Note: the PDK is modified. The flow below ran on IHP SG13G2 with a modified .lib file, in which the cells' delays, pin capacitances and power were randomly rescaled. The results are therefore not those of the original IHP SG13G2. The other PDK files (.lef, .gds, wire RC) are unchanged.

$ cat src/rtl/half_log2_iter.sv
// Iterative half-precision log2: integer part from the exponent, fraction bits by repeated squaring,
// result packed to half with round-to-nearest-even. Optional macro HALF_LOG2_SUBNORM_EN normalizes subnormals.
module half_log2_iter #(
   parameter int FRAC_BITS = 12,
   parameter int WORK_W    = 16
) (
   input  logic        clk,
   input  logic        rst,
   input  logic        in_valid,
   output logic        in_ready,
   input  logic [15:0] a,
   output logic        out_valid,
   input  logic        out_ready,
   output logic [15:0] c
);

   localparam int CNT_W = (FRAC_BITS > 1) ? $clog2(FRAC_BITS) : 1;
   localparam int V_W   = 6 + FRAC_BITS;
   localparam int SH_W  = $clog2(V_W);
   localparam logic [CNT_W-1:0] CNT_LAST = CNT_W'(FRAC_BITS - 1);

   typedef enum logic [2:0] {
      IDLE = 3'd0,
      NORM = 3'd1,
      ITER = 3'd2,
      PACK = 3'd3,
      DONE = 3'd4
   } state_t;

   function automatic logic [SH_W-1:0] lead_one(input logic [V_W-1:0] x);
      logic [SH_W-1:0] pos;
      pos = '0;
      for (int i = 0; i < V_W; i++) begin
         if (x[i]) begin
            pos = SH_W'(i);
         end
      end
      return pos;
   endfunction

`ifdef HALF_LOG2_SUBNORM_EN
   function automatic logic [3:0] lzc10(input logic [9:0] m);
      logic [3:0] n;
      n = 4'd10;
      for (int i = 0; i < 10; i++) begin
         if (m[i]) begin
            n = 4'(9 - i);
         end
      end
      return n;
   endfunction
`endif

   state_t                  state_q, state_d;
   logic [15:0]             a_q, a_d;
   logic signed [5:0]       int_q, int_d;
   logic [WORK_W:0]         y_q, y_d;
   logic [FRAC_BITS-1:0]    frac_q, frac_d;
   logic [CNT_W-1:0]        cnt_q, cnt_d;
   logic                    force_q, force_d;
   logic [15:0]             spec_q, spec_d;
   logic [15:0]             c_q, c_d;
   logic                    out_valid_q, out_valid_d;

   logic [4:0]              exp_s;
   logic [9:0]              man_s;
   logic                    sgn_s;
   logic                    cls_force_s;
   logic [15:0]             cls_spec_s;
   logic signed [5:0]       norm_int_s;
   logic [WORK_W:0]         norm_y_s;

   logic [2*WORK_W+1:0]     sq_s;
   logic [WORK_W+1:0]       p_trunc_s;
   logic                    iter_bit_s;
   logic [WORK_W:0]         iter_y_s;

   logic signed [V_W-1:0]   v_s;
   logic                    neg_s;
   logic [V_W-1:0]          mag_s;
   logic [SH_W-1:0]         lead_s;
   logic [V_W-1:0]          norm_mag_s;
   logic [10:0]             sig_s;
   logic                    guard_s;
   logic                    sticky_s;
   logic [11:0]             sig_rnd_s;
   logic [4:0]              biased_s;
   logic [15:0]             pack_c_s;
   logic                    unused_s;

   assign exp_s = a_q[14:10];
   assign man_s = a_q[9:0];
   assign sgn_s = a_q[15];

`ifdef HALF_LOG2_SUBNORM_EN
   logic [3:0]  lz_s;
   logic [10:0] sub_man_s;
   assign lz_s      = lzc10(man_s);
   assign sub_man_s = {1'b0, man_s} << (lz_s + 4'd1);
`endif

   // Classify the captured operand and build the starting integer part and working mantissa
   always_comb begin
      cls_force_s = 1'b0;
      cls_spec_s  = 16'h0000;
      norm_int_s  = $signed({1'b0, exp_s}) - 6'sd15;
      norm_y_s    = {1'b1, man_s, {(WORK_W-10){1'b0}}};
      if (exp_s == 5'h1F) begin
         cls_force_s = 1'b1;
         if ((man_s != 10'd0) || sgn_s) begin
            cls_spec_s = 16'h7E00;
         end else begin
            cls_spec_s = 16'h7C00;
         end
      end else if ((exp_s == 5'h00) && (man_s == 10'd0)) begin
         cls_force_s = 1'b1;
         cls_spec_s  = 16'hFC00;
`ifdef HALF_LOG2_SUBNORM_EN
      end else if (sgn_s) begin
         cls_force_s = 1'b1;
         cls_spec_s  = 16'h7E00;
      end else if (exp_s == 5'h00) begin
         norm_int_s = -6'sd15 - $signed({2'b00, lz_s});
         norm_y_s   = {sub_man_s, {(WORK_W-10){1'b0}}};
`else
      end else if (exp_s == 5'h00) begin
         cls_force_s = 1'b1;
         cls_spec_s  = 16'hFC00;
      end else if (sgn_s) begin
         cls_force_s = 1'b1;
         cls_spec_s  = 16'h7E00;
`endif
      end else begin
         cls_force_s = 1'b0;
      end
   end

   // One squaring step: the integer bit of y*y is the next fraction bit of log2
   assign sq_s      = {{(WORK_W+1){1'b0}}, y_q} * {{(WORK_W+1){1'b0}}, y_q};
   assign p_trunc_s = sq_s[2*WORK_W+1:WORK_W];
   assign iter_bit_s = p_trunc_s[WORK_W+1];
   assign iter_y_s   = iter_bit_s ? p_trunc_s[WORK_W+1:1] : p_trunc_s[WORK_W:0];

   // Pack {int,frac} to half: normalize the magnitude so its leading one sits at the MSB, then RNE
   assign v_s        = {int_q, frac_q};
   assign neg_s      = v_s[V_W-1];
   assign mag_s      = neg_s ? $unsigned(-v_s) : $unsigned(v_s);
   assign lead_s     = lead_one(mag_s);
   assign norm_mag_s = mag_s << (SH_W'(V_W - 1) - lead_s);
   assign sig_s      = norm_mag_s[V_W-1 -: 11];
   assign guard_s    = norm_mag_s[V_W-12];
   assign sticky_s   = |norm_mag_s[V_W-13:0];
   assign sig_rnd_s  = {1'b0, sig_s} + {11'd0, guard_s & (sticky_s | sig_s[0])};
   assign biased_s   = 5'(lead_s) + 5'd15 - 5'(FRAC_BITS) + {4'd0, sig_rnd_s[11]};
   assign pack_c_s   = (v_s == '0) ? 16'h0000 : {neg_s, biased_s, sig_rnd_s[9:0]};

   assign unused_s = ^{sq_s[WORK_W-1:0], sig_rnd_s[10]};

   // Next-state and datapath updates
   always_comb begin
      state_d     = state_q;
      a_d         = a_q;
      int_d       = int_q;
      y_d         = y_q;
      frac_d      = frac_q;
      cnt_d       = cnt_q;
      force_d     = force_q;
      spec_d      = spec_q;
      c_d         = c_q;
      out_valid_d = out_valid_q;
      case (state_q)
         IDLE: begin
            if (in_valid) begin
               a_d     = a;
               state_d = NORM;
            end else begin
               state_d = IDLE;
            end
         end
         NORM: begin
            int_d   = norm_int_s;
            y_d     = norm_y_s;
            force_d = cls_force_s;
            spec_d  = cls_spec_s;
            frac_d  = '0;
            cnt_d   = '0;
            state_d = ITER;
         end
         ITER: begin
            y_d    = iter_y_s;
            frac_d = {frac_q[FRAC_BITS-2:0], iter_bit_s};
            if (cnt_q == CNT_LAST) begin
               state_d = PACK;
            end else begin
               cnt_d = cnt_q + CNT_W'(1);
            end
         end
         PACK: begin
            c_d         = force_q ? spec_q : pack_c_s;
            out_valid_d = 1'b1;
            state_d     = DONE;
         end
         DONE: begin
            if (out_ready) begin
               out_valid_d = 1'b0;
               state_d     = IDLE;
            end else begin
               state_d = DONE;
            end
         end
         default: begin
            out_valid_d = 1'b0;
            state_d     = IDLE;
         end
      endcase
   end

   always_ff @(posedge clk) begin
      if (rst) begin
         state_q     <= IDLE;
         a_q         <= 16'h0000;
         int_q       <= 6'sd0;
         y_q         <= '0;
         frac_q      <= '0;
         cnt_q       <= '0;
         force_q     <= 1'b0;
         spec_q      <= 16'h0000;
         c_q         <= 16'h0000;
         out_valid_q <= 1'b0;
      end else begin
         state_q     <= state_d;
         a_q         <= a_d;
         int_q       <= int_d;
         y_q         <= y_d;
         frac_q      <= frac_d;
         cnt_q       <= cnt_d;
         force_q     <= force_d;
         spec_q      <= spec_d;
         c_q         <= c_d;
         out_valid_q <= out_valid_d;
      end
   end

   assign in_ready  = (state_q == IDLE);
   assign out_valid = out_valid_q;
   assign c         = c_q;

endmodule
$ cat config.mk
export PLATFORM = ihp-sg13g2
export DESIGN_NAME = half_log2_iter
export DESIGN_NICKNAME = d
export VERILOG_FILES = /design/src/rtl/half_log2_iter.sv
export SDC_FILE = /design/constraint.sdc
export NUM_CORES = 1
export LEC_CHECK = 0
export ABC_AREA = 1
export BUFFER_PORTS_ARGS = -buffer_cell sg13g2_buf_2
export CORE_MARGIN = 18
export CORE_UTILIZATION = 70
export CTS_BUF_LIST = sg13g2_buf_8
export CTS_CLUSTER_DIAMETER = 120
export DETAILED_ROUTE_END_ITERATION = 7
export GPL_ROUTABILITY_DRIVEN = 1
export LIB_FILES = /design/modified/sg13g2_stdcell_typ_1p20V_25C.lib
export PLACE_DENSITY = 0.95
export SETUP_SLACK_MARGIN = 0.3
export SYNTH_ARGS = -nofsm -noshare
export SYNTH_HDL_FRONTEND = slang
export SYNTH_SLANG_ARGS = --single-unit
$ cat constraint.sdc
create_clock -name clk -period 6.92 [get_ports clk]
set_input_delay 1.384 -clock clk [delete_from_list [all_inputs] [get_ports clk]]
set_output_delay 1.384 -clock clk [all_outputs]
set_load 0.02 [all_outputs]
$ cat ihp-sg13g2_excerpts/config.mk
# From ihp-sg13g2/config.mk (excerpt)
# A value set with ?= is a default, which the design's own settings replace.
export DONT_USE_CELLS += \
sg13g2_lgcp_1 \
sg13g2_sighold \
sg13g2_slgcp_1 \
sg13g2_dfrbp_2
export MIN_ROUTING_LAYER    ?= Metal2
export MAX_ROUTING_LAYER    ?= Metal5
$ cat ihp-sg13g2_excerpts/tech.lef
# From ihp-sg13g2/lef/sg13g2_tech.lef (excerpt)
LAYER Metal2
  TYPE ROUTING ;
  DIRECTION VERTICAL ;
  PITCH 0.48 ;
  WIDTH 0.20 ;
END Metal2
LAYER Metal3
  TYPE ROUTING ;
  DIRECTION HORIZONTAL ;
  PITCH 0.42 ;
  WIDTH 0.20 ;
END Metal3
LAYER Metal4
  TYPE ROUTING ;
  DIRECTION VERTICAL ;
  PITCH 0.48 ;
  WIDTH 0.20 ;
END Metal4
LAYER Metal5
  TYPE ROUTING ;
  DIRECTION HORIZONTAL ;
  PITCH 0.42 ;
  WIDTH 0.20 ;
END Metal5
# From ihp-sg13g2/lef/sg13g2_stdcell.lef (excerpt)
SITE CoreSite
  CLASS CORE ;
  SIZE 0.48 BY 3.78 ;
END CoreSite
$ cat ihp-sg13g2_excerpts/setRC.tcl
# From ihp-sg13g2/setRC.tcl (excerpt)
# kohm/um and pF/um, for estimates until the routed wires are extracted.
set_layer_rc -layer Metal2 -resistance 2.53519E-03 -capacitance 1.69121E-04
set_layer_rc -layer Metal3 -resistance 1.54329E-03 -capacitance 1.82832E-04
set_layer_rc -layer Metal4 -resistance 6.31424E-04 -capacitance 1.66454E-04
set_layer_rc -layer Metal5 -resistance 6.84051E-04 -capacitance 8.57431E-05
set_wire_rc -signal -resistance 2.07259E-03 -capacitance 1.73072E-04
set_wire_rc -clock -resistance 2.48603E-03 -capacitance 1.44812E-04
$ cat ihp-sg13g2_excerpts/modified/cells.lib
/* modified .lib (not the original values) */
/* An excerpt, not the whole library; the values are the modified ones that the flow read. Cells:
   for some kinds of gate, the type with the most total area after synthesis of the first run. It
   also covers part of the worst setup path after synthesis of the first run. Delay tables are given
   for some arcs of that path, cut to the rows and columns near its slews and loads. Where several
   tables fit an arc's edges, the slowest sets its delay; tables that set no delay on this path are
   left out. Further tables are examples, with their first few index points only. Other cells,
   attributes and tables are omitted. */
/* /design/modified/sg13g2_stdcell_typ_1p20V_25C.lib (modified) */
library (sg13g2_stdcell_typ_1p20V_25C) {
  delay_model : table_lookup;
  capacitive_load_unit (1,pf);
  leakage_power_unit : "1pW";
  time_unit : "1ns";
  voltage_unit : "1V";
  nom_voltage : 1.2;
  power_lut_template (POWER_7x7ds1) {
    variable_1 : input_transition_time;
    variable_2 : total_output_net_capacitance;
  }
  lu_table_template (TIMING_DELAY_7x7ds1) {
    variable_1 : input_net_transition;
    variable_2 : total_output_net_capacitance;
  }
  power_lut_template (passive_POWER_7x1ds1) {
    variable_1 : input_transition_time;
  }
  cell (sg13g2_a21oi_1) {
    area : 9.072;
    cell_leakage_power : 122.49;
    pin (Y) {
      direction : "output";
      function : "!((A1*A2)+B1)";
      timing () {
        related_pin : "A1";
        timing_sense : negative_unate;
        timing_type : combinational;
        cell_rise (TIMING_DELAY_7x7ds1) {
          index_1 ("0.0186, 0.0966");
          index_2 ("0.001, 0.0234");
          values ( \
            "0.0652052, 0.248397", \
            "0.10098, 0.293515" \
          );
        }
      }
    }
    pin (A1) {
      direction : "input";
      capacitance : 0.00229058;
      rise_capacitance : 0.0022693;
      fall_capacitance : 0.00231186;
    }
    pin (A2) {
      direction : "input";
      capacitance : 0.00231761;
      rise_capacitance : 0.00235282;
      fall_capacitance : 0.0022824;
    }
    pin (B1) {
      direction : "input";
      capacitance : 0.0021875;
      rise_capacitance : 0.00224109;
      fall_capacitance : 0.00213392;
    }
  }
  cell (sg13g2_and2_1) {
    area : 9.072;
    cell_leakage_power : 105.96;
    pin (X) {
      direction : "output";
      function : "(A*B)";
      timing () {
        related_pin : "A";
        timing_sense : positive_unate;
        timing_type : combinational;
        cell_rise (TIMING_DELAY_7x7ds1) {
          index_1 ("0.0186, 0.0966");
          index_2 ("0.001, 0.0234, 0.039");
          values ( \
            "0.0855238, 0.174256, 0.230633", \
            "0.127048, 0.217036, 0.273315" \
          );
        }
      }
    }
    pin (A) {
      direction : "input";
      capacitance : 0.00180522;
      rise_capacitance : 0.0018065;
      fall_capacitance : 0.00180393;
    }
    pin (B) {
      direction : "input";
      capacitance : 0.00180065;
      rise_capacitance : 0.00183854;
      fall_capacitance : 0.00176275;
    }
  }
  cell (sg13g2_buf_8) {
    area : 23.5872;
    cell_leakage_power : 547.225;
    pin (X) {
      direction : "output";
      function : "A";
      timing () {
        related_pin : "A";
        timing_sense : positive_unate;
        timing_type : combinational;
        cell_rise (TIMING_DELAY_7x7ds1) {
          index_1 ("0.0186, 0.0966");
          index_2 ("0.001, 0.1872, 0.312");
          values ( \
            "0.0614574, 0.141582, 0.189836", \
            "0.103046, 0.184465, 0.232554" \
          );
        }
      }
    }
    pin (A) {
      direction : "input";
      capacitance : 0.00830881;
      rise_capacitance : 0.00844758;
      fall_capacitance : 0.00817004;
    }
  }
  cell (sg13g2_dfrbpq_1) {
    area : 48.9888;
    cell_leakage_power : 321.625;
    pin (Q) {
      direction : "output";
      function : "IQ";
      timing () {
        related_pin : "CLK";
        timing_sense : non_unate;
        timing_type : rising_edge;
        cell_rise (TIMING_DELAY_7x7ds1) {
          index_1 ("0.0186, 0.0966");
          index_2 ("0.001, 0.0234");
          values ( \
            "0.217274, 0.307963", \
            "0.269497, 0.360986" \
          );
        }
      }
    }
    pin (CLK) {
      direction : "input";
      capacitance : 0.00199417;
      rise_capacitance : 0.00213793;
      fall_capacitance : 0.00182645;
      internal_power () {
        rise_power (passive_POWER_7x1ds1) {
          index_1 ("0.0186, 0.0966");
          values ( \
            "0.00673855, 0.0065029" \
          );
        }
      }
    }
    pin (D) {
      direction : "input";
      capacitance : 0.00102213;
      rise_capacitance : 0.00101486;
      fall_capacitance : 0.0010294;
    }
    pin (RESET_B) {
      direction : "input";
      capacitance : 0.0036624;
      rise_capacitance : 0.00366954;
      fall_capacitance : 0.00365643;
    }
    ff (IQ,IQN) {
      clear : "RESET_B'";
      clocked_on : "CLK";
      next_state : "D";
    }
  }
  cell (sg13g2_inv_1) {
    area : 5.4432;
    cell_leakage_power : 59.223;
    pin (Y) {
      direction : "output";
      function : "!(A)";
    }
    pin (A) {
      direction : "input";
      capacitance : 0.00215059;
      rise_capacitance : 0.0021894;
      fall_capacitance : 0.00211178;
    }
  }
  cell (sg13g2_inv_4) {
    area : 10.8864;
    pin (Y) {
      direction : "output";
      function : "!(A)";
      timing () {
        related_pin : "A";
        timing_sense : negative_unate;
        timing_type : combinational;
        cell_rise (TIMING_DELAY_7x7ds1) {
          index_1 ("0.0186, 0.0966");
          index_2 ("0.001, 0.0936, 0.156");
          values ( \
            "0.0227256, 0.114797, 0.17383", \
            "0.0422498, 0.172481, 0.233798" \
          );
        }
      }
    }
    pin (A) {
      direction : "input";
      capacitance : 0.00841583;
      rise_capacitance : 0.00856673;
      fall_capacitance : 0.00826485;
    }
  }
  cell (sg13g2_mux2_1) {
    area : 18.144;
    cell_leakage_power : 270.973;
    pin (X) {
      direction : "output";
      function : "(!S*A0)+(S*A1)";
      timing () {
        related_pin : "A0";
        timing_sense : positive_unate;
        timing_type : combinational;
        cell_rise (TIMING_DELAY_7x7ds1) {
          index_1 ("0.0186, 0.0966");
          index_2 ("0.001, 0.0234");
          values ( \
            "0.0598771, 0.1134", \
            "0.0867929, 0.140568" \
          );
        }
      }
    }
    pin (A0) {
      direction : "input";
      capacitance : 0.00286397;
      rise_capacitance : 0.0029077;
      fall_capacitance : 0.00282022;
    }
    pin (A1) {
      direction : "input";
      capacitance : 0.00297115;
      rise_capacitance : 0.00301471;
      fall_capacitance : 0.00292759;
    }
    pin (S) {
      direction : "input";
      capacitance : 0.00520182;
      rise_capacitance : 0.00524949;
      fall_capacitance : 0.00515415;
    }
  }
  cell (sg13g2_nand2_1) {
    area : 7.2576;
    cell_leakage_power : 64.9965;
    pin (Y) {
      direction : "output";
      function : "!(A*B)";
      internal_power () {
        related_pin : "B";
        rise_power (POWER_7x7ds1) {
          index_1 ("0.0186, 0.0966, 0.174");
          index_2 ("0.001, 0.0234, 0.039");
          values ( \
            "0.0012468, 0.0013411, 0.00132532", \
            "0.00114929, 0.00125409, 0.00125741", \
            "0.00122365, 0.00121467, 0.00123839" \
          );
        }
      }
    }
    pin (A) {
      direction : "input";
      capacitance : 0.00259734;
      rise_capacitance : 0.00263488;
      fall_capacitance : 0.0025598;
    }
    pin (B) {
      direction : "input";
      capacitance : 0.00268031;
      rise_capacitance : 0.00278643;
      fall_capacitance : 0.00257418;
    }
  }
  cell (sg13g2_nand3_1) {
    area : 9.072;
    pin (Y) {
      direction : "output";
      function : "!(A*B*C)";
      timing () {
        related_pin : "A";
        timing_sense : negative_unate;
        timing_type : combinational;
        cell_fall (TIMING_DELAY_7x7ds1) {
          index_1 ("0.0186, 0.0966, 0.174");
          index_2 ("0.001, 0.0234");
          values ( \
            "0.0404152, 0.165824", \
            "0.063867, 0.199715", \
            "0.0787825, 0.232143" \
          );
        }
      }
    }
    pin (A) {
      direction : "input";
      capacitance : 0.00259179;
      rise_capacitance : 0.00262417;
      fall_capacitance : 0.00255942;
    }
    pin (B) {
      direction : "input";
      capacitance : 0.00270854;
      rise_capacitance : 0.00280342;
      fall_capacitance : 0.00261366;
    }
    pin (C) {
      direction : "input";
      capacitance : 0.00268125;
      rise_capacitance : 0.00279023;
      fall_capacitance : 0.00257228;
    }
  }
  cell (sg13g2_nor2_1) {
    area : 7.2576;
    cell_leakage_power : 71.3142;
    pin (Y) {
      direction : "output";
      function : "!(A+B)";
      timing () {
        related_pin : "B";
        timing_sense : negative_unate;
        timing_type : combinational;
        cell_rise (TIMING_DELAY_7x7ds1) {
          index_1 ("0.0186, 0.0966, 0.174");
          index_2 ("0.001, 0.0234");
          values ( \
            "0.0347348, 0.164526", \
            "0.0571519, 0.199124", \
            "0.0692607, 0.23172" \
          );
        }
      }
    }
    pin (A) {
      direction : "input";
      capacitance : 0.0022501;
      rise_capacitance : 0.00222901;
      fall_capacitance : 0.00227119;
    }
    pin (B) {
      direction : "input";
      capacitance : 0.0021601;
      rise_capacitance : 0.00221465;
      fall_capacitance : 0.00210555;
    }
  }
  cell (sg13g2_o21ai_1) {
    area : 9.072;
    cell_leakage_power : 126.64;
    pin (Y) {
      direction : "output";
      function : "!((A1+A2)*B1)";
      timing () {
        related_pin : "A2";
        timing_sense : negative_unate;
        timing_type : combinational;
        cell_rise (TIMING_DELAY_7x7ds1) {
          index_1 ("0.0186, 0.0966");
          index_2 ("0.001, 0.0234");
          values ( \
            "0.0549748, 0.203382", \
            "0.0826236, 0.236872" \
          );
        }
      }
    }
    pin (A1) {
      direction : "input";
      capacitance : 0.00343898;
      rise_capacitance : 0.00353346;
      fall_capacitance : 0.0033445;
    }
    pin (A2) {
      direction : "input";
      capacitance : 0.00340741;
      rise_capacitance : 0.00359809;
      fall_capacitance : 0.00321673;
    }
    pin (B1) {
      direction : "input";
      capacitance : 0.00327382;
      rise_capacitance : 0.00336561;
      fall_capacitance : 0.00318203;
    }
  }
  cell (sg13g2_or2_1) {
    area : 9.072;
    cell_leakage_power : 74.6817;
    pin (X) {
      direction : "output";
      function : "(A+B)";
      timing () {
        related_pin : "A";
        timing_sense : positive_unate;
        timing_type : combinational;
        cell_rise (TIMING_DELAY_7x7ds1) {
          index_1 ("0.0186, 0.0966, 0.174");
          index_2 ("0.001, 0.0234");
          values ( \
            "0.0648217, 0.140692", \
            "0.10756, 0.184032", \
            "0.135122, 0.212594" \
          );
        }
      }
    }
    pin (A) {
      direction : "input";
      capacitance : 0.00239469;
      rise_capacitance : 0.00238552;
      fall_capacitance : 0.00240384;
    }
    pin (B) {
      direction : "input";
      capacitance : 0.00222821;
      rise_capacitance : 0.00227849;
      fall_capacitance : 0.00217791;
    }
  }
  cell (sg13g2_tiehi) {
    area : 7.2576;
    cell_leakage_power : 47.0335;
    pin (L_HI) {
      direction : "output";
      function : "1";
    }
  }
  cell (sg13g2_xnor2_1) {
    area : 14.5152;
    cell_leakage_power : 237.616;
    pin (Y) {
      direction : "output";
      function : "!(A^B)";
      timing () {
        related_pin : "A";
        timing_sense : positive_unate;
        timing_type : combinational;
        when : "B";
        cell_fall (TIMING_DELAY_7x7ds1) {
          index_1 ("0.0186, 0.0966, 0.174");
          index_2 ("0.001, 0.0234");
          values ( \
            "0.0562425, 0.132681", \
            "0.0843199, 0.160918", \
            "0.102837, 0.179813" \
          );
        }
      }
      internal_power () {
        related_pin : "B";
        rise_power (POWER_7x7ds1) {
          index_1 ("0.0186, 0.0966");
          index_2 ("0.001, 0.0234, 0.039");
          values ( \
            "0.00930695, 0.00926827, 0.00905712", \
            "0.00891244, 0.00909689, 0.00905207" \
          );
        }
      }
    }
    pin (A) {
      direction : "input";
      capacitance : 0.00387904;
      rise_capacitance : 0.00390194;
      fall_capacitance : 0.00385613;
    }
    pin (B) {
      direction : "input";
      capacitance : 0.00351093;
      rise_capacitance : 0.00352563;
      fall_capacitance : 0.00349624;
    }
  }
}
Results with the modified .lib:
Cells and area after synthesis of the first run, for the excerpt's cell types
instances and area
  cell              count  total area (um^2)
  xnor2_1           317    4,601.3
  nand2_1           547    3,969.9
  dfrbpq_1          78     3,821.1
  o21ai_1           216    1,959.6
  nor2_1            197    1,429.7
  inv_1             189    1,028.8
  a21oi_1           90     816.5
  buf_8             27     636.9
  nand3_1           53     480.8
  and2_1            14     127.0
  inv_4             4      43.5
  mux2_1            1      18.1
  or2_1             2      18.1
  tiehi             1      7.3
  other types (21)  492    5,467.8
  total             2,228  24,426.5

Cell delays on the worst setup path before layout of the first run
Ideal clock, no wire load.

launch
  kind = register to register
  launch clock arrival = 0.0000 ns

arc by arc
  cell               timing arc  transitions   slew at the input (ns)  fanout  load (pF)  cell delay (ns)  arrival at the output (ns)
  dfrbpq_1           CLK -> Q    rise -> rise  0.0000                  1       0.0084     0.2349           0.2349
  buf_8              A -> X      rise -> rise  0.0636                  7       0.0205     0.0939           0.3288
  buf_4              A -> X      rise -> rise  0.0284                  10      0.0280     0.1080           0.4368
  nand2_1            B -> Y      rise -> fall  0.0496                  2       0.0055     0.0594           0.4962
  xnor2_1            A -> Y      fall -> fall  0.0425                  2       0.0067     0.0844           0.5806
  o21ai_1            A2 -> Y     fall -> rise  0.0483                  1       0.0026     0.0762           0.6567
  buf_2              A -> X      rise -> rise  0.0628                  4       0.0125     0.1046           0.7613
  xnor2_1            B -> Y      rise -> rise  0.0429                  2       0.0056     0.0726           0.8338
  xnor2_1            B -> Y      rise -> rise  0.0629                  2       0.0062     0.0808           0.9146
  xor2_1             B -> X      rise -> rise  0.0690                  2       0.0062     0.0991           1.0137
  xor2_1             B -> X      rise -> rise  0.0640                  2       0.0048     0.0912           1.1049
  nand2_1            A -> Y      rise -> fall  0.0566                  2       0.0048     0.0542           1.1590
  [... 14 more ...]  n/a         n/a           n/a                     n/a     n/a        n/a              n/a
  nand2_1            A -> Y      fall -> rise  0.0299                  1       0.0026     0.0282           2.1189
  nand2_1            A -> Y      rise -> fall  0.0287                  1       0.0050     0.0461           2.1650
  nand2_2            A -> Y      fall -> rise  0.0397                  3       0.0088     0.0348           2.1998
  nand3_1            A -> Y      rise -> fall  0.0380                  3       0.0101     0.0980           2.2978
  nand2_2            A -> Y      fall -> rise  0.1020                  1       0.0084     0.0502           2.3480
  buf_8              A -> X      rise -> rise  0.0397                  10      0.0263     0.0836           2.4316
  nand2_2            A -> Y      rise -> fall  0.0302                  1       0.0034     0.0335           2.4651
  buf_4              A -> X      fall -> fall  0.0256                  9       0.0304     0.0948           2.5599
  inv_4              A -> Y      fall -> rise  0.0417                  5       0.0133     0.0423           2.6022
  nand2_1            B -> Y      rise -> fall  0.0344                  1       0.0016     0.0394           2.6416
  nor2b_1            B_N -> Y    fall -> fall  0.0282                  1       0.0021     0.0644           2.7060
  nor2_1             B -> Y      fall -> rise  0.0210                  1       0.0010     0.0355           2.7415

end of the path
  arrival time = 2.7415 ns
  data required time = 6.7548 ns
  path slack = 4.0132 ns

Results with the modified .lib:
==> results of run 1 <==
## routing by layer
| layer | vias to the layer above | share of wire, % |
|---|---|---|
| Metal5 | - | 0.15 |
| Metal4 | 9 | 9.7 |
| Metal3 | 810 | 38 |
| Metal2 | 6201 | 52 |
| Metal1 | 7126 | - |
## cell families (layout without fill, tap and decap cells)
group	Yosys count	in the layout
and+or+nand+nor	1038	1038
xor gates and xnor gates	459	459
AOI/OAI and AO/OA	346	346
buffers and inverters	305	338
DFF	78	78
other	1	78
muxes	1	1
## final cells by class
cell class	instances	area [um^2]	area share (%)
clock buffer	17	401	1.60
clock inverter	2	10.9	0.0436
inverter	207	1210	4.85
multi-input combinational	1844	18100	72.4
sequential	78	3820	15.3
tie	78	566	2.26
timing repair buffer	112	880	3.52
## synthesized netlist by cell type, drive strengths merged
cell / number / share of area, %
xnor2: 317 / 19
nor3: 27 / 1.0
o21ai: 216 / 8.0
nand3: 53 / 2.0
nor4: 3 / 0.13
nor2b: 84 / 3.1
nand2b: 69 / 2.6
nor2: 208 / 6.3
a21oi: 92 / 3.5
nand2: 566 / 17
or2: 2 / 0.074
nand3b: 3 / 0.16
inv: 207 / 5.0
a22oi: 20 / 0.89
mux2: 1 / 0.074
nand4: 9 / 0.40
and2: 14 / 0.52
a221oi: 2 / 0.12
buf: 98 / 5.3
tiehi: 1 / 0.030
dfrbpq: 78 / 16
xor2: 142 / 8.4
a21o: 16 / 0.83
## metrics by stage
stage	hold WS, ns	utilization [%]
finish	0.418	72.5
global route	0.441	72.5
CTS	0.419	72.5
detailed placement	0.391	71.3
global placement	0.368	71.3
floorplan	0.349	-
## final timing paths
kind                                            start                    end  slack [ns]  cells after the start
worst max-delay path              y_q[7]$_SDFFE_PP0P_   y_q[14]$_SDFFE_PP0P_        2.57                     36
worst min-delay path            cnt_q[2]$_SDFFE_PP0P_  cnt_q[2]$_SDFFE_PP0P_        0.42                      2
worst min register to register  cnt_q[2]$_SDFFE_PP0P_  cnt_q[2]$_SDFFE_PP0P_        0.42                      2
worst max register to register    y_q[7]$_SDFFE_PP0P_   y_q[14]$_SDFFE_PP0P_        2.57                     36
## sequential cells by signal (all words and copies together), names as in the netlist
signal / cells
y_q: 17
state_q: 3
c: 16
a_q: 16
int_q: 6
cnt_q: 4
frac_q: 12
force_q: 1
out_valid: 1
spec_q: 2
## cell usage in the layout (no fill, tap or decap)
cell type | netlist | routed
nand2_1 | 547 | 547
nor2_1 | 197 | 197
nor2_2 | 11 | 11
a21o_1 | 16 | 16
a21oi_2 | 2 | 2
mux2_1 | 1 | 1
inv_4 | 4 | 4
nand3_1 | 53 | 53
nand3b_1 | 3 | 3
a221oi_1 | 2 | 2
nand4_1 | 9 | 9
o21ai_1 | 216 | 216
a21oi_1 | 90 | 90
nand2_2 | 19 | 19
xor2_1 | 142 | 142
or2_1 | 2 | 2
inv_2 | 12 | 12
nor3_2 | 1 | 1
buf_1 | 37 | 75
inv_8 | 1 | 1
tiehi | 1 | 78
buf_2 | 21 | 37
nor2b_1 | 84 | 84
a22oi_1 | 20 | 20
inv_1 | 189 | 191
nand2b_2 | 1 | 1
buf_8 | 27 | 17
nor3_1 | 26 | 26
nor4_1 | 3 | 3
dfrbpq_1 | 78 | 78
xnor2_1 | 317 | 317
nand2b_1 | 68 | 68
and2_1 | 14 | 14
inv_16 | 1 | 1
## power by group through the flow
stage / logic [uW] / registers (uW) / clock network, uW
detailed placement: 1120 / 440 / 0
finish: 1150 / 438 / 302
floorplan: 981 / 422 / 0
CTS: 1130 / 437 / 305
global placement: 1080 / 439 / 0
global route: 1280 / 442 / 321
## worst min-delay path, delay by kind of cell (launching register included)
| kind | cells | cell delay [ns] |
|---|---|---|
| flip-flops | 1 | 0.25 |
| AND/OR/NAND/NOR | 2 | 0.11 |
==> key figures, run 1 <==
Status
  • Status: complete, but fails checks
  • Failing checks: fanout limit

Timing
  • Max-fanout violation count: 1
  • Worst setup margin: ~2.6 ns
  • Pins Over Slew Limit: 0
  • Crit share post-route: 62.9%
  • Final TNS setup: 0 ns
  • Layout Skew: 0.0103 ns
  • Worst-margin pin slew: 0.485 ns
  • Final Hold Fails: 0
  • Number of setup violations in the final report: 0
  • Max-slew headroom: 80.7%
  • FMAX: 230 MHz
  • Fin crit period: 4.35 ns
  • RSZ-0062 raised after global routing: false

Critical path
  • Max incr delay on CP: 0.38 ns
  • Req. time, crit path: 6.98 ns
  • Setup crit start kind: register
  • Worst path bufs/invs: 7
  • Critical path's top delay family: simple AND/OR/NAND/NOR gates
  • Crit path max fanout: 8
  • Crit Path Category: register to register
  • Slowest stage cell, crit path: dfrbpq_1
  • Endpoint type of the worst setup path: register
  • Arrival @ worst endpoint: 4.41 ns

Die
  • Die Span Y: 223 um
  • Row cnt: 49
  • Core Footprint: 34,500 um^2
  • I/O pin count: 38
  • Die area: 49,600 um^2
  • Initial core utilization: between 70% and 80%
  • Die width: 223 um
  • Tap cells: 0

Clocking
  • Clk root buf: buf_8
  • Post-CTS sizing: 0
  • Num CTS Buffers: 17
  • Clk pin slew, worst setup/hold paths: 0.03 ns
  • CTS Buffer Depth: 2
  • Setup Fix Bufs, Post-CTS: 0
  • CTS sink count: 78
  • TritonCTS clock tree: built
  • H-tree Lvls: 4
  • Cts hold-fix bufs: 0
  • Worst skew pair latency: 0.25 ns

Placement
  • Port bufs: 37
  • Post-DP Area: roughly 25,000 um^2
  • Pre-CTS setup slack: 2.77 ns
  • GPL Wtd Cong: slightly below 0.5
  • HPWL after detailed placement: 40.5 mm
  • Total instance count after detailed placement: approximately 2,300

Synth
  • Area fraction in compound gates after synthesis: 13.3%
  • Synth warn: 1
  • Simple-gate share of the synthesized area: 33.4%
  • Number of distinct library cells after synthesis: 35
  • Share of the yosys chip area belonging to registers: 15.6%
  • Cells after synthesis: between 2,000 and 2,500
  • Mapped cell area: about 24,000 um^2
  • Mux cell area share after synthesis: 0.0743%
  • Flops & latches, synth: 78
  • Area share of xor/xnor cells in the synthesized design: between 20% and 30%
  • Main combinational cell family by area after synthesis: simple AND/OR/NAND/NOR gates
  • Mean Syn Cell Area: 11.0 um^2

Routing
  • Drt first pass iters: 5
  • Routed len/inst: 20.6 um
  • Drt drc: 0
  • WL Metal2: ~25 mm
  • Antenna viol nets, final: 0
  • Final Routed Wirelength: 48.1 mm
  • Routed length on Metal3: approximately 18 mm
  • Metal4 Routed Length: 4.65 mm
  • Vias: 14,146
  • Via-per-instance ratio: 6.05
  • 1st-iter DRT viols: 1,077

GRT
  • Metal2 Usage GRT: 34.7%
  • First-pass GRT wire length: 78.6 mm
  • GRT Max-Usage Layer: Metal2
  • Largest net degree at the start of global routing: 17
  • Antenna violations before repair: 0
  • Vias in the first global route: 13,204
  • Gr usage total: 12.9%
  • GRT Metal4 Usage: 1.24%
  • GRT overflow: 0
  • Grt Metal3 use: roughly 18%

Power
  • Internal power: 1070 uW
  • Clock power share: 15.9%
  • Worst IR drop on VDD: 0.00187 V
  • Comb pwr share: 61.0%
  • Pwr Density: 75.8 nW/um^2
  • Post-route total power: 1890 uW
  • Net Switching: 823 uW
  • Pleak: 0.628 uW
  • Sw Share: 43.4%
  • Share of power burned in registers: a little under a quarter

Worst hold path
  • Hold WC Path Type: register to register

Run
  • Max Cap Violations: 0

Finish
  • Final cell count without fillers: between 2,000 and 2,500
  • Nets: between 2,000 and 2,500
  • Share of cells above drive strength 1: under 10%
  • Fill count: 1,708
  • Post-route cell area: 25,000 um^2
  • Area growth, synth to finish: 2.32%
  • Number of inserted diodes: 0
No activity file was read; power rests on OpenSTA's default activity.
==> run 2: changes to the inputs <==
Settings changed: CORE_UTILIZATION 70 to 67, PLACE_DENSITY 0.95 to 0.92.
Clock period 6.92 ns to 4.4 ns, I/O delays scaled along.
Results with the modified .lib:
==> run 2 against run 1 <==
- the flow still finishes with violations (fanout limit)
- critical path depth down 1
- clock skew down 0.0016 ns
- clock-buffer cell count unchanged
- sequential cell count unchanged
- cell area up 0.12%
- die area up 3.7%
- core utilization down 3.0 points
- clock power up 59%
- sequential share of layout area about the same
- critical path type unchanged
- largest power group unchanged
==> key figures, run 2 (same netlist as run 1, synthesis figures left out) <==
Status
  • Status: complete, but fails checks (unchanged)
  • Failing checks: fanout limit (unchanged)

GRT
  • Metal2 Usage GRT: 31.1% (was 34.7%)
  • Grt Metal3 use: 18.1% (was 17.5%)
  • First-pass GRT wire length: 77.2 mm (was 78.6 mm)
  • GRT Metal4 Usage: 0.579% (was 1.24%)
  • Vias in the first global route: 13,224 (was 13,204)
  • GRT Max-Usage Layer: Metal2 (unchanged)
  • Largest net degree at the start of global routing: 17 (unchanged)
  • Gr usage total: 12.1% (was 12.9%)
  • Antenna violations before repair: 0 (unchanged)
  • GRT overflow: 0 (unchanged)

Routing
  • Drt first pass iters: 5 (unchanged)
  • Final Routed Wirelength: 47.1 mm (was 48.1 mm)
  • Vias: 13,916 (was 14,146)
  • Antenna viol nets, final: 0 (unchanged)
  • 1st-iter DRT viols: 949 (was 1,077)
  • Drt drc: 0 (unchanged)
  • Via-per-instance ratio: 5.95 (was 6.05)
  • Routed len/inst: 20.1 um (was 20.6 um)

Critical path
  • Slowest stage cell, crit path: dfrbpq_1 (unchanged)
  • Crit path max fanout: 8 (unchanged)
  • CP Capture Point: y_q[3]$_SDFFE_PP0P_ (was y_q[14]$_SDFFE_PP0P_)
  • Beginning of the critical path: y_q[1]$_SDFFE_PP0P_ (was y_q[7]$_SDFFE_PP0P_)
  • Req. time, crit path: 4.49 ns (was 6.98 ns)
  • Max incr delay on CP: 0.42 ns (was 0.38 ns)
  • Crit Path Category: register to register (unchanged)
  • Critical R2R Launch: y_q[1]$_SDFFE_PP0P_ (was y_q[7]$_SDFFE_PP0P_)
  • Arrival @ worst endpoint: 3.86 ns (was 4.41 ns)
  • Endpoint type of the worst setup path: register (unchanged)
  • Setup crit start kind: register (unchanged)
  • Capturing point of the worst reg2reg path: y_q[3]$_SDFFE_PP0P_ (was y_q[14]$_SDFFE_PP0P_)
  • Most used cell, CP: nand2_1
  • R2R setup slack: 0.62 ns (was 2.57 ns)
  • Worst R2R Path Depth: 35 (was 36)

Worst hold path
  • Hold Path Cell Cnt: 2 (unchanged)
  • Hold WC Path Type: register to register (unchanged)
  • Hold Crit Start: cnt_q[1]$_SDFFE_PP0P_ (was cnt_q[2]$_SDFFE_PP0P_)

Timing
  • Fin crit period: 3.78 ns (was 4.35 ns)
  • Final Hold Fails: 0 (unchanged)
  • Number of setup violations in the final report: 0 (unchanged)
  • Layout Skew: 0.00876 ns (was 0.0103 ns)
  • Crit share post-route: 85.9% (was 62.9%)
  • Pins Over Slew Limit: 0 (unchanged)
  • RSZ-0062 raised after global routing: true (was false)
  • Max-slew headroom: 81.6% (was 80.7%)
  • Final TNS setup: 0 ns (unchanged)
  • Hold WS: 0.389 ns (was 0.418 ns)
  • Max-fanout violation count: 1 (unchanged)
  • Worst-margin pin slew: 0.460 ns (was 0.485 ns)
  • FMAX: 265 MHz (was 230 MHz)

Clocking
  • Worst skew pair latency: 0.25 ns (about the same)
  • H-tree Lvls: 4 (unchanged)
  • Num CTS Buffers: 17 (unchanged)
  • Clk root buf: buf_8 (unchanged)
  • Clk pin slew, worst setup/hold paths: 0.03 ns (about the same)
  • Setup Fix Bufs, Post-CTS: 0 (unchanged)
  • TritonCTS clock tree: built (unchanged)
  • CTS Buffer Depth: 2 (unchanged)
  • CTS sink count: 78 (unchanged)

Placement
  • GPL Wtd Cong: 0.523 (was 0.496)
  • Port bufs: 37 (unchanged)
  • HPWL after detailed placement: 39.9 mm (was 40.5 mm)

Power
  • Net Switching: 1290 uW (was 823 uW)
  • Pleak: 0.692 uW (was 0.628 uW)
  • Internal power: 1690 uW (was 1070 uW)
  • Sw Share: 43.4% (about the same)
  • Comb pwr share: 60.7% (was 61.0%)
  • Pwr Density: 119 nW/um^2 (was 75.8 nW/um^2)
  • Worst IR drop on VDD: 0.00246 V (was 0.00187 V)
  • Share of power burned in registers: 23.3% (was 23.1%)
  • Clock power share: 16.1% (was 15.9%)

Finish
  • Register area: 3820 um^2 (about the same)
  • Largest register FFs: 17 (unchanged)
  • Multi-input gate area in the final layout: 18,100 um^2 (about the same)
  • Nets: 2,359 (was 2,358)
  • Area growth, synth to finish: 2.44% (was 2.32%)
  • Share of cells above drive strength 1: 5.00% (was 4.53%)
  • Number of inserted diodes: 0 (unchanged)
  • Commonest non-fill, non-tap cells in the layout: nand2_1 (546), xnor2_1 (317), o21ai_1 (216) (was nand2_1 (547), xnor2_1 (317), o21ai_1 (216))
  • Biggest register: y_q (unchanged)
  • Fill count: 1,867 (was 1,708)
  • Most common cell after layout, fill and taps aside: nand2_1 (unchanged)

Die
  • I/O pin count: 38 (unchanged)
  • Row cnt: 50 (was 49)
  • Initial core utilization: 67.8% (was 70.8%)
  • Die Span Y: 227 um (was 223 um)
  • Tap cells: 0 (unchanged)
  • Core Footprint: 36,000 um^2 (was 34,500 um^2)
  • Die width: 227 um (was 223 um)
  • Die area: 51,500 um^2 (was 49,600 um^2)

Run
  • Max Cap Violations: 0 (unchanged)
## run 2: cell types whose count changed in the layout (fill, tap and decap cells not counted)
cell / delta
buf_2: +8
buf_1: -7
dfrbpq_1: -1
dfrbpq_2: +1
nand2_1: -1
nand2_2: +1
nor2_1: -1
nor2_2: +1
## run 2: through the flow
step	total power [uW]	area [um^2]	worst slack, ns	util (%)	std cells
2_1_floorplan	2210	25000	1.49	-	2305
6_report	2980	25000	0.622	69.5	2339
3_3_place_gp	2390	24600	0.690	68.3	2320
4_1_cts	2950	25000	0.519	69.4	2339
5_1_grt	3210	25000	0.287	69.5	2339
3_5_place_dp	2450	24600	0.569	68.3	2320
## run 2: cell type report
type	count	area share, %
Timing Repair Buffer	113	3.60
Multi-Input combinational cell	1844	72.4
Inverter	207	4.84
Clock inverter	2	0.0435
Sequential cell	78	15.3
Tie cell	78	2.26
Clock buffer	17	1.60
## run 2: what timing repair did
item                                   4_1_cts  5_1_grt
setup endpoints to repair                    0       15
endpoints found under the hold margin        0        0
hold buffers                                 0        0
gates resized for setup                      0       10
## run 2: power groups by stage
| stage | sequential, uW | combinational, uW | clock (uW) |
|---|---|---|---|
| after floorplan | 664 | 1540 | 0 |
| after global placement | 693 | 1700 | 0 |
| after detailed placement | 695 | 1760 | 0 |
| after CTS | 690 | 1780 | 482 |
| after global routing | 697 | 2000 | 505 |
| final | 693 | 1810 | 479 |
## run 2: layer usage
layer,routed length (um),vias to the layer above
Metal4,3820,17
Metal1,-,7125
Metal3,19400,653
Metal5,103,-
Metal2,23800,6121
## run 2: worst min-delay path by stage
stage	end
after global placement	cnt_q[1]$_SDFFE_PP0P_
after detailed placement	cnt_q[1]$_SDFFE_PP0P_
after floorplan	cnt_q[1]$_SDFFE_PP0P_
final	cnt_q[1]$_SDFFE_PP0P_
after global routing	cnt_q[1]$_SDFFE_PP0P_
after CTS	cnt_q[1]$_SDFFE_PP0P_
## run 2: critical path: cells and delay by family, from the launching register on
kind	cells	cell delay, ns
AND/OR/NAND/NOR	24	1.84
flip-flops	1	0.42
AO/OA/AOI/OAI	3	0.31
XOR/XNOR	5	0.50
buffers and inverters	3	0.55
==> run 3: changes to the inputs <==
Settings changed: ABC_AREA 1 to default, CORE_UTILIZATION 67 to 68.
Results with the modified .lib:
==> run 3 against run 2 <==
- the run ends with fanout limit, setup timing unresolved
- via count increased by 68%
- global-route usage increased by 2.8 points
- synthesized area increased by 42%
==> key figures, run 3 <==
Status
  • Status: complete, but fails checks (unchanged)
  • Failing checks: fanout limit, setup timing (was fanout limit)

Power
  • Pleak: 1.00 uW (was 0.692 uW)
  • Share of power burned in registers: 24.2% (was 23.3%)
  • Internal power: 1520 uW (was 1690 uW)
  • Sw Share: 44.0% (was 43.4%)
  • Pwr Density: 77.0 nW/um^2 (was 119 nW/um^2)
  • Worst IR drop on VDD: 0.00292 V (was 0.00246 V)
  • Post-route total power: 2720 uW (was 2980 uW)
  • Net Switching: 1200 uW (was 1290 uW)
  • Clock power share: 18.1% (was 16.1%)
  • Comb pwr share: 57.7% (was 60.7%)

Synth
  • Most frequent cell after synthesis: nand2_1 (unchanged)
  • Area leader, netlist: xnor2_1 (unchanged)
  • Area share of the largest cell type after synthesis: 11.9% (was 18.8%)
  • Synth warn: 1 (unchanged)
  • Synth Flop Type: dfrbpq_1 (unchanged)
  • Mean Syn Cell Area: 11.3 um^2 (was 11.0 um^2)
  • Share of the yosys chip area belonging to registers: 11.0% (was 15.6%)
  • Cells after synthesis: 3,080 (was 2,228)
  • Flops & latches, synth: 78 (unchanged)
  • Mapped cell area: 34,700 um^2 (was 24,400 um^2)
  • Top post-synthesis cells by area: xnor2_1 (12%), dfrbpq_1 (11%), o21ai_1 (8.2%), nand2_1 (7.8%), a21oi_1 (6.0%) (was xnor2_1 (19%), nand2_1 (16%), dfrbpq_1 (16%), xor2_1 (8.4%), o21ai_1 (8.0%))
  • Number of distinct library cells after synthesis: 43 (was 35)
  • Post-synth top cells: nand2_1 (373), o21ai_1 (314), xnor2_1 (284), nor2_1 (253), a21oi_1 (231) (was nand2_1 (547), xnor2_1 (317), o21ai_1 (216), nor2_1 (197), inv_1 (189))

Timing
  • Fin crit period: 4.57 ns (was 3.78 ns)
  • Pins Over Slew Limit: 0 (unchanged)
  • Worst setup margin: -0.170 ns (was 0.622 ns)
  • Max-slew headroom: 84.3% (was 81.6%)
  • Layout Skew: 0.0134 ns (was 0.00876 ns)
  • Final Hold Fails: 0 (unchanged)
  • FMAX: 219 MHz (was 265 MHz)
  • Crit share post-route: 104% (was 85.9%)
  • Max-fanout violation count: 1 (unchanged)
  • Worst-margin pin slew: 0.393 ns (was 0.460 ns)
  • RSZ-0062 raised after global routing: true (unchanged)
  • Number of setup violations in the final report: 16 (was 0)

Critical path
  • R2R setup slack: -0.17 ns (was 0.62 ns)
  • Slowest stage cell, crit path: dfrbpq_2 (was dfrbpq_1)
  • Req. time, crit path: 4.40 ns (was 4.49 ns)
  • Crit path max fanout: 7 (was 8)
  • Capturing point of the worst reg2reg path: y_q[10]$_SDFFE_PP0P_ (was y_q[3]$_SDFFE_PP0P_)
  • Arrival @ worst endpoint: 4.57 ns (was 3.86 ns)
  • Setup crit start kind: register (unchanged)
  • Critical path's top delay family: simple AND/OR/NAND/NOR gates (unchanged)
  • Worst R2R Path Depth: 28 (was 35)
  • Max incr delay on CP: 0.30 ns (was 0.42 ns)
  • Worst path bufs/invs: 8 (was 3)
  • Crit Path Category: register to register (unchanged)
  • Critical R2R Launch: y_q[10]$_SDFFE_PP0P_ (was y_q[1]$_SDFFE_PP0P_)
  • Endpoint type of the worst setup path: register (unchanged)

Finish
  • Commonest non-fill, non-tap cells in the layout: buf_1 (375), nand2_1 (372), o21ai_1 (314) (was nand2_1 (546), xnor2_1 (317), o21ai_1 (216))
  • Fill count: 2,297 (was 1,867)
  • Share of cells above drive strength 1: 6.98% (was 5.00%)
  • Number of inserted diodes: 0 (unchanged)
  • Area growth, synth to finish: 1.75% (was 2.44%)
  • Register area: 3850 um^2 (was 3820 um^2)
  • Most common cell after layout, fill and taps aside: buf_1 (was nand2_1)
  • Biggest register: y_q (unchanged)
  • Largest register FFs: 17 (unchanged)
  • Multi-input gate area in the final layout: 26,000 um^2 (was 18,100 um^2)
  • Fin util: 70.1% (was 69.5%)
  • Nets: 3,272 (was 2,359)

GRT
  • Largest net degree at the start of global routing: 17 (unchanged)
  • GRT overflow: 0 (unchanged)
  • Gr usage total: 14.9% (was 12.1%)
  • Vias in the first global route: 20,451 (was 13,224)
  • Antenna violations before repair: 0 (unchanged)
  • First-pass GRT wire length: 128 mm (was 77.2 mm)

Die
  • Row cnt: 59 (was 50)
  • Die area: 68,600 um^2 (was 51,500 um^2)
  • Die width: 262 um (was 227 um)
  • Die Span Y: 262 um (was 227 um)
  • Tap cells: 0 (unchanged)
  • Initial core utilization: 68.9% (was 67.8%)
  • I/O pin count: 38 (unchanged)
  • Core Footprint: 50,300 um^2 (was 36,000 um^2)

Routing
  • Vias: 23,427 (was 13,916)
  • Routed len/inst: 25.8 um (was 20.1 um)
  • Routed length on Metal3: 33.2 mm (was 19.4 mm)
  • Drt drc: 0 (unchanged)
  • Final Routed Wirelength: 83.9 mm (was 47.1 mm)
  • Drt first pass iters: 7 (was 5)
  • 1st-iter DRT viols: 2,628 (was 949)
  • Metal4 Routed Length: 14.0 mm (was 3.82 mm)
  • Via-per-instance ratio: 7.20 (was 5.95)
  • WL Metal2: 36.5 mm (was 23.8 mm)
  • Antenna viol nets, final: 0 (unchanged)

Run
  • Max Cap Violations: 0 (unchanged)

Placement
  • GPL Wtd Cong: 0.589 (was 0.523)
  • Port bufs: 37 (unchanged)
  • HPWL after detailed placement: 63.6 mm (was 39.9 mm)

Clocking
  • CTS sink count: 78 (unchanged)
  • TritonCTS clock tree: built (unchanged)
  • CTS Buffer Depth: 2 (unchanged)
  • Num CTS Buffers: 17 (unchanged)
  • Clk root buf: buf_8 (unchanged)
  • Clk pin slew, worst setup/hold paths: 0.04 ns (was 0.03 ns)
  • H-tree Lvls: 4 (unchanged)
  • Worst skew pair latency: 0.26 ns (was 0.25 ns)

Worst hold path
  • Hold WC Path Type: register to register (unchanged)
  • Hold Path End: cnt_q[3]$_SDFFE_PP0P_ (was cnt_q[1]$_SDFFE_PP0P_)
  • Hold Path Cell Cnt: 2 (unchanged)
  • Hold Crit Start: cnt_q[3]$_SDFFE_PP0P_ (was cnt_q[1]$_SDFFE_PP0P_)
run 3: layout make-up:
type	count	share of cell area, %
Sequential cell	78	10.9
Clock buffer	17	1.14
Tie cell	78	1.60
Inverter	83	1.36
Timing Repair Buffer	496	11.2
Clock inverter	2	0.0308
Multi-Input combinational cell	2498	73.8
run 3: how the worst max path moves through the flow:
stage | end | from | slack, ns | cells after the start
final | y_q[10]$_SDFFE_PP0P_ | y_q[10]$_SDFFE_PP0P_ | -0.17 | 28
after global routing | y_q[10]$_SDFFE_PP0P_ | y_q[10]$_SDFFE_PP0P_ | -0.46 | 26
after CTS | y_q[5]$_SDFFE_PP0P_ | y_q[7]$_SDFFE_PP0P_ | 0.05 | 27
after detailed placement | y_q[3]$_SDFFE_PP0P_ | y_q[7]$_SDFFE_PP0P_ | -0.16 | 25
after global placement | y_q[4]$_SDFFE_PP0P_ | y_q[7]$_SDFFE_PP0P_ | 0.01 | 24
after floorplan | y_q[7]$_SDFFE_PP0P_ | y_q[11]$_SDFFE_PP0P_ | 0.41 | 33
run 3: per-layer routing:
layer   track usage, %  up-vias  part of all wire [%]
Metal1               -    10695                     -
Metal2            38.3    10412                    43
Metal3            20.9     2253                    40
Metal4            2.52       67                    17
Metal5               0        -                  0.29
run 3: cells by family after synthesis:
logic type	Yosys count	synth area share [%]
simple gates	1207	29.9
compound gates	810	23.6
buf+inv	503	14.5
xor+xnor	408	17.1
flops	78	11.0
mux	73	3.88
other cells	1	0.0209
run 3: power by group through the flow:
stage          Clock, uW  Sequential (uW)  Combinational, uW
3_3_place_gp           0              656               1320
6_report             492              658               1570
5_1_grt              521              661               1680
3_5_place_dp           0              659               1390
4_1_cts              481              655               1420
2_1_floorplan          0              640               1220
run 3: metrics by stage:
stage / instances / worst slack [ns] / area [um^2] / hold WS [ns] / setup TNS (ns)
finish: 3252 / -0.170 / 35300 / 0.393 / -1.47
global route: 3252 / -0.460 / 35300 / 0.409 / -6.23
CTS: 3184 / 0.0522 / 34600 / 0.391 / 0
detailed placement: 3116 / -0.164 / 33600 / 0.373 / -1.30
global placement: 3116 / 0.0120 / 33600 / 0.370 / 0
floorplan: 3157 / 0.414 / 35200 / 0.358 / 0
run 3: repair_timing:
| item | CTS | global route |
|---|---|---|
| setup buffers | 49 | 68 |
| gates resized for setup | 42 | 53 |
| setup endpoints to repair | 19 | 23 |
| pin swaps | 39 | 60 |
| endpoints found under the hold margin | 0 | 0 |
| hold buffers | 0 | 0 |
run 3: worst reg2reg max path: cells and delay by family, from the launching register on:
family	cells	stage delay [ns]
multiplexers	1	0.09
buffers and inverters	8	1.10
AO/OA/AOI/OAI	8	1.19
AND/OR/NAND/NOR	10	1.50
XOR/XNOR	1	0.12
flip-flops	1	0.30
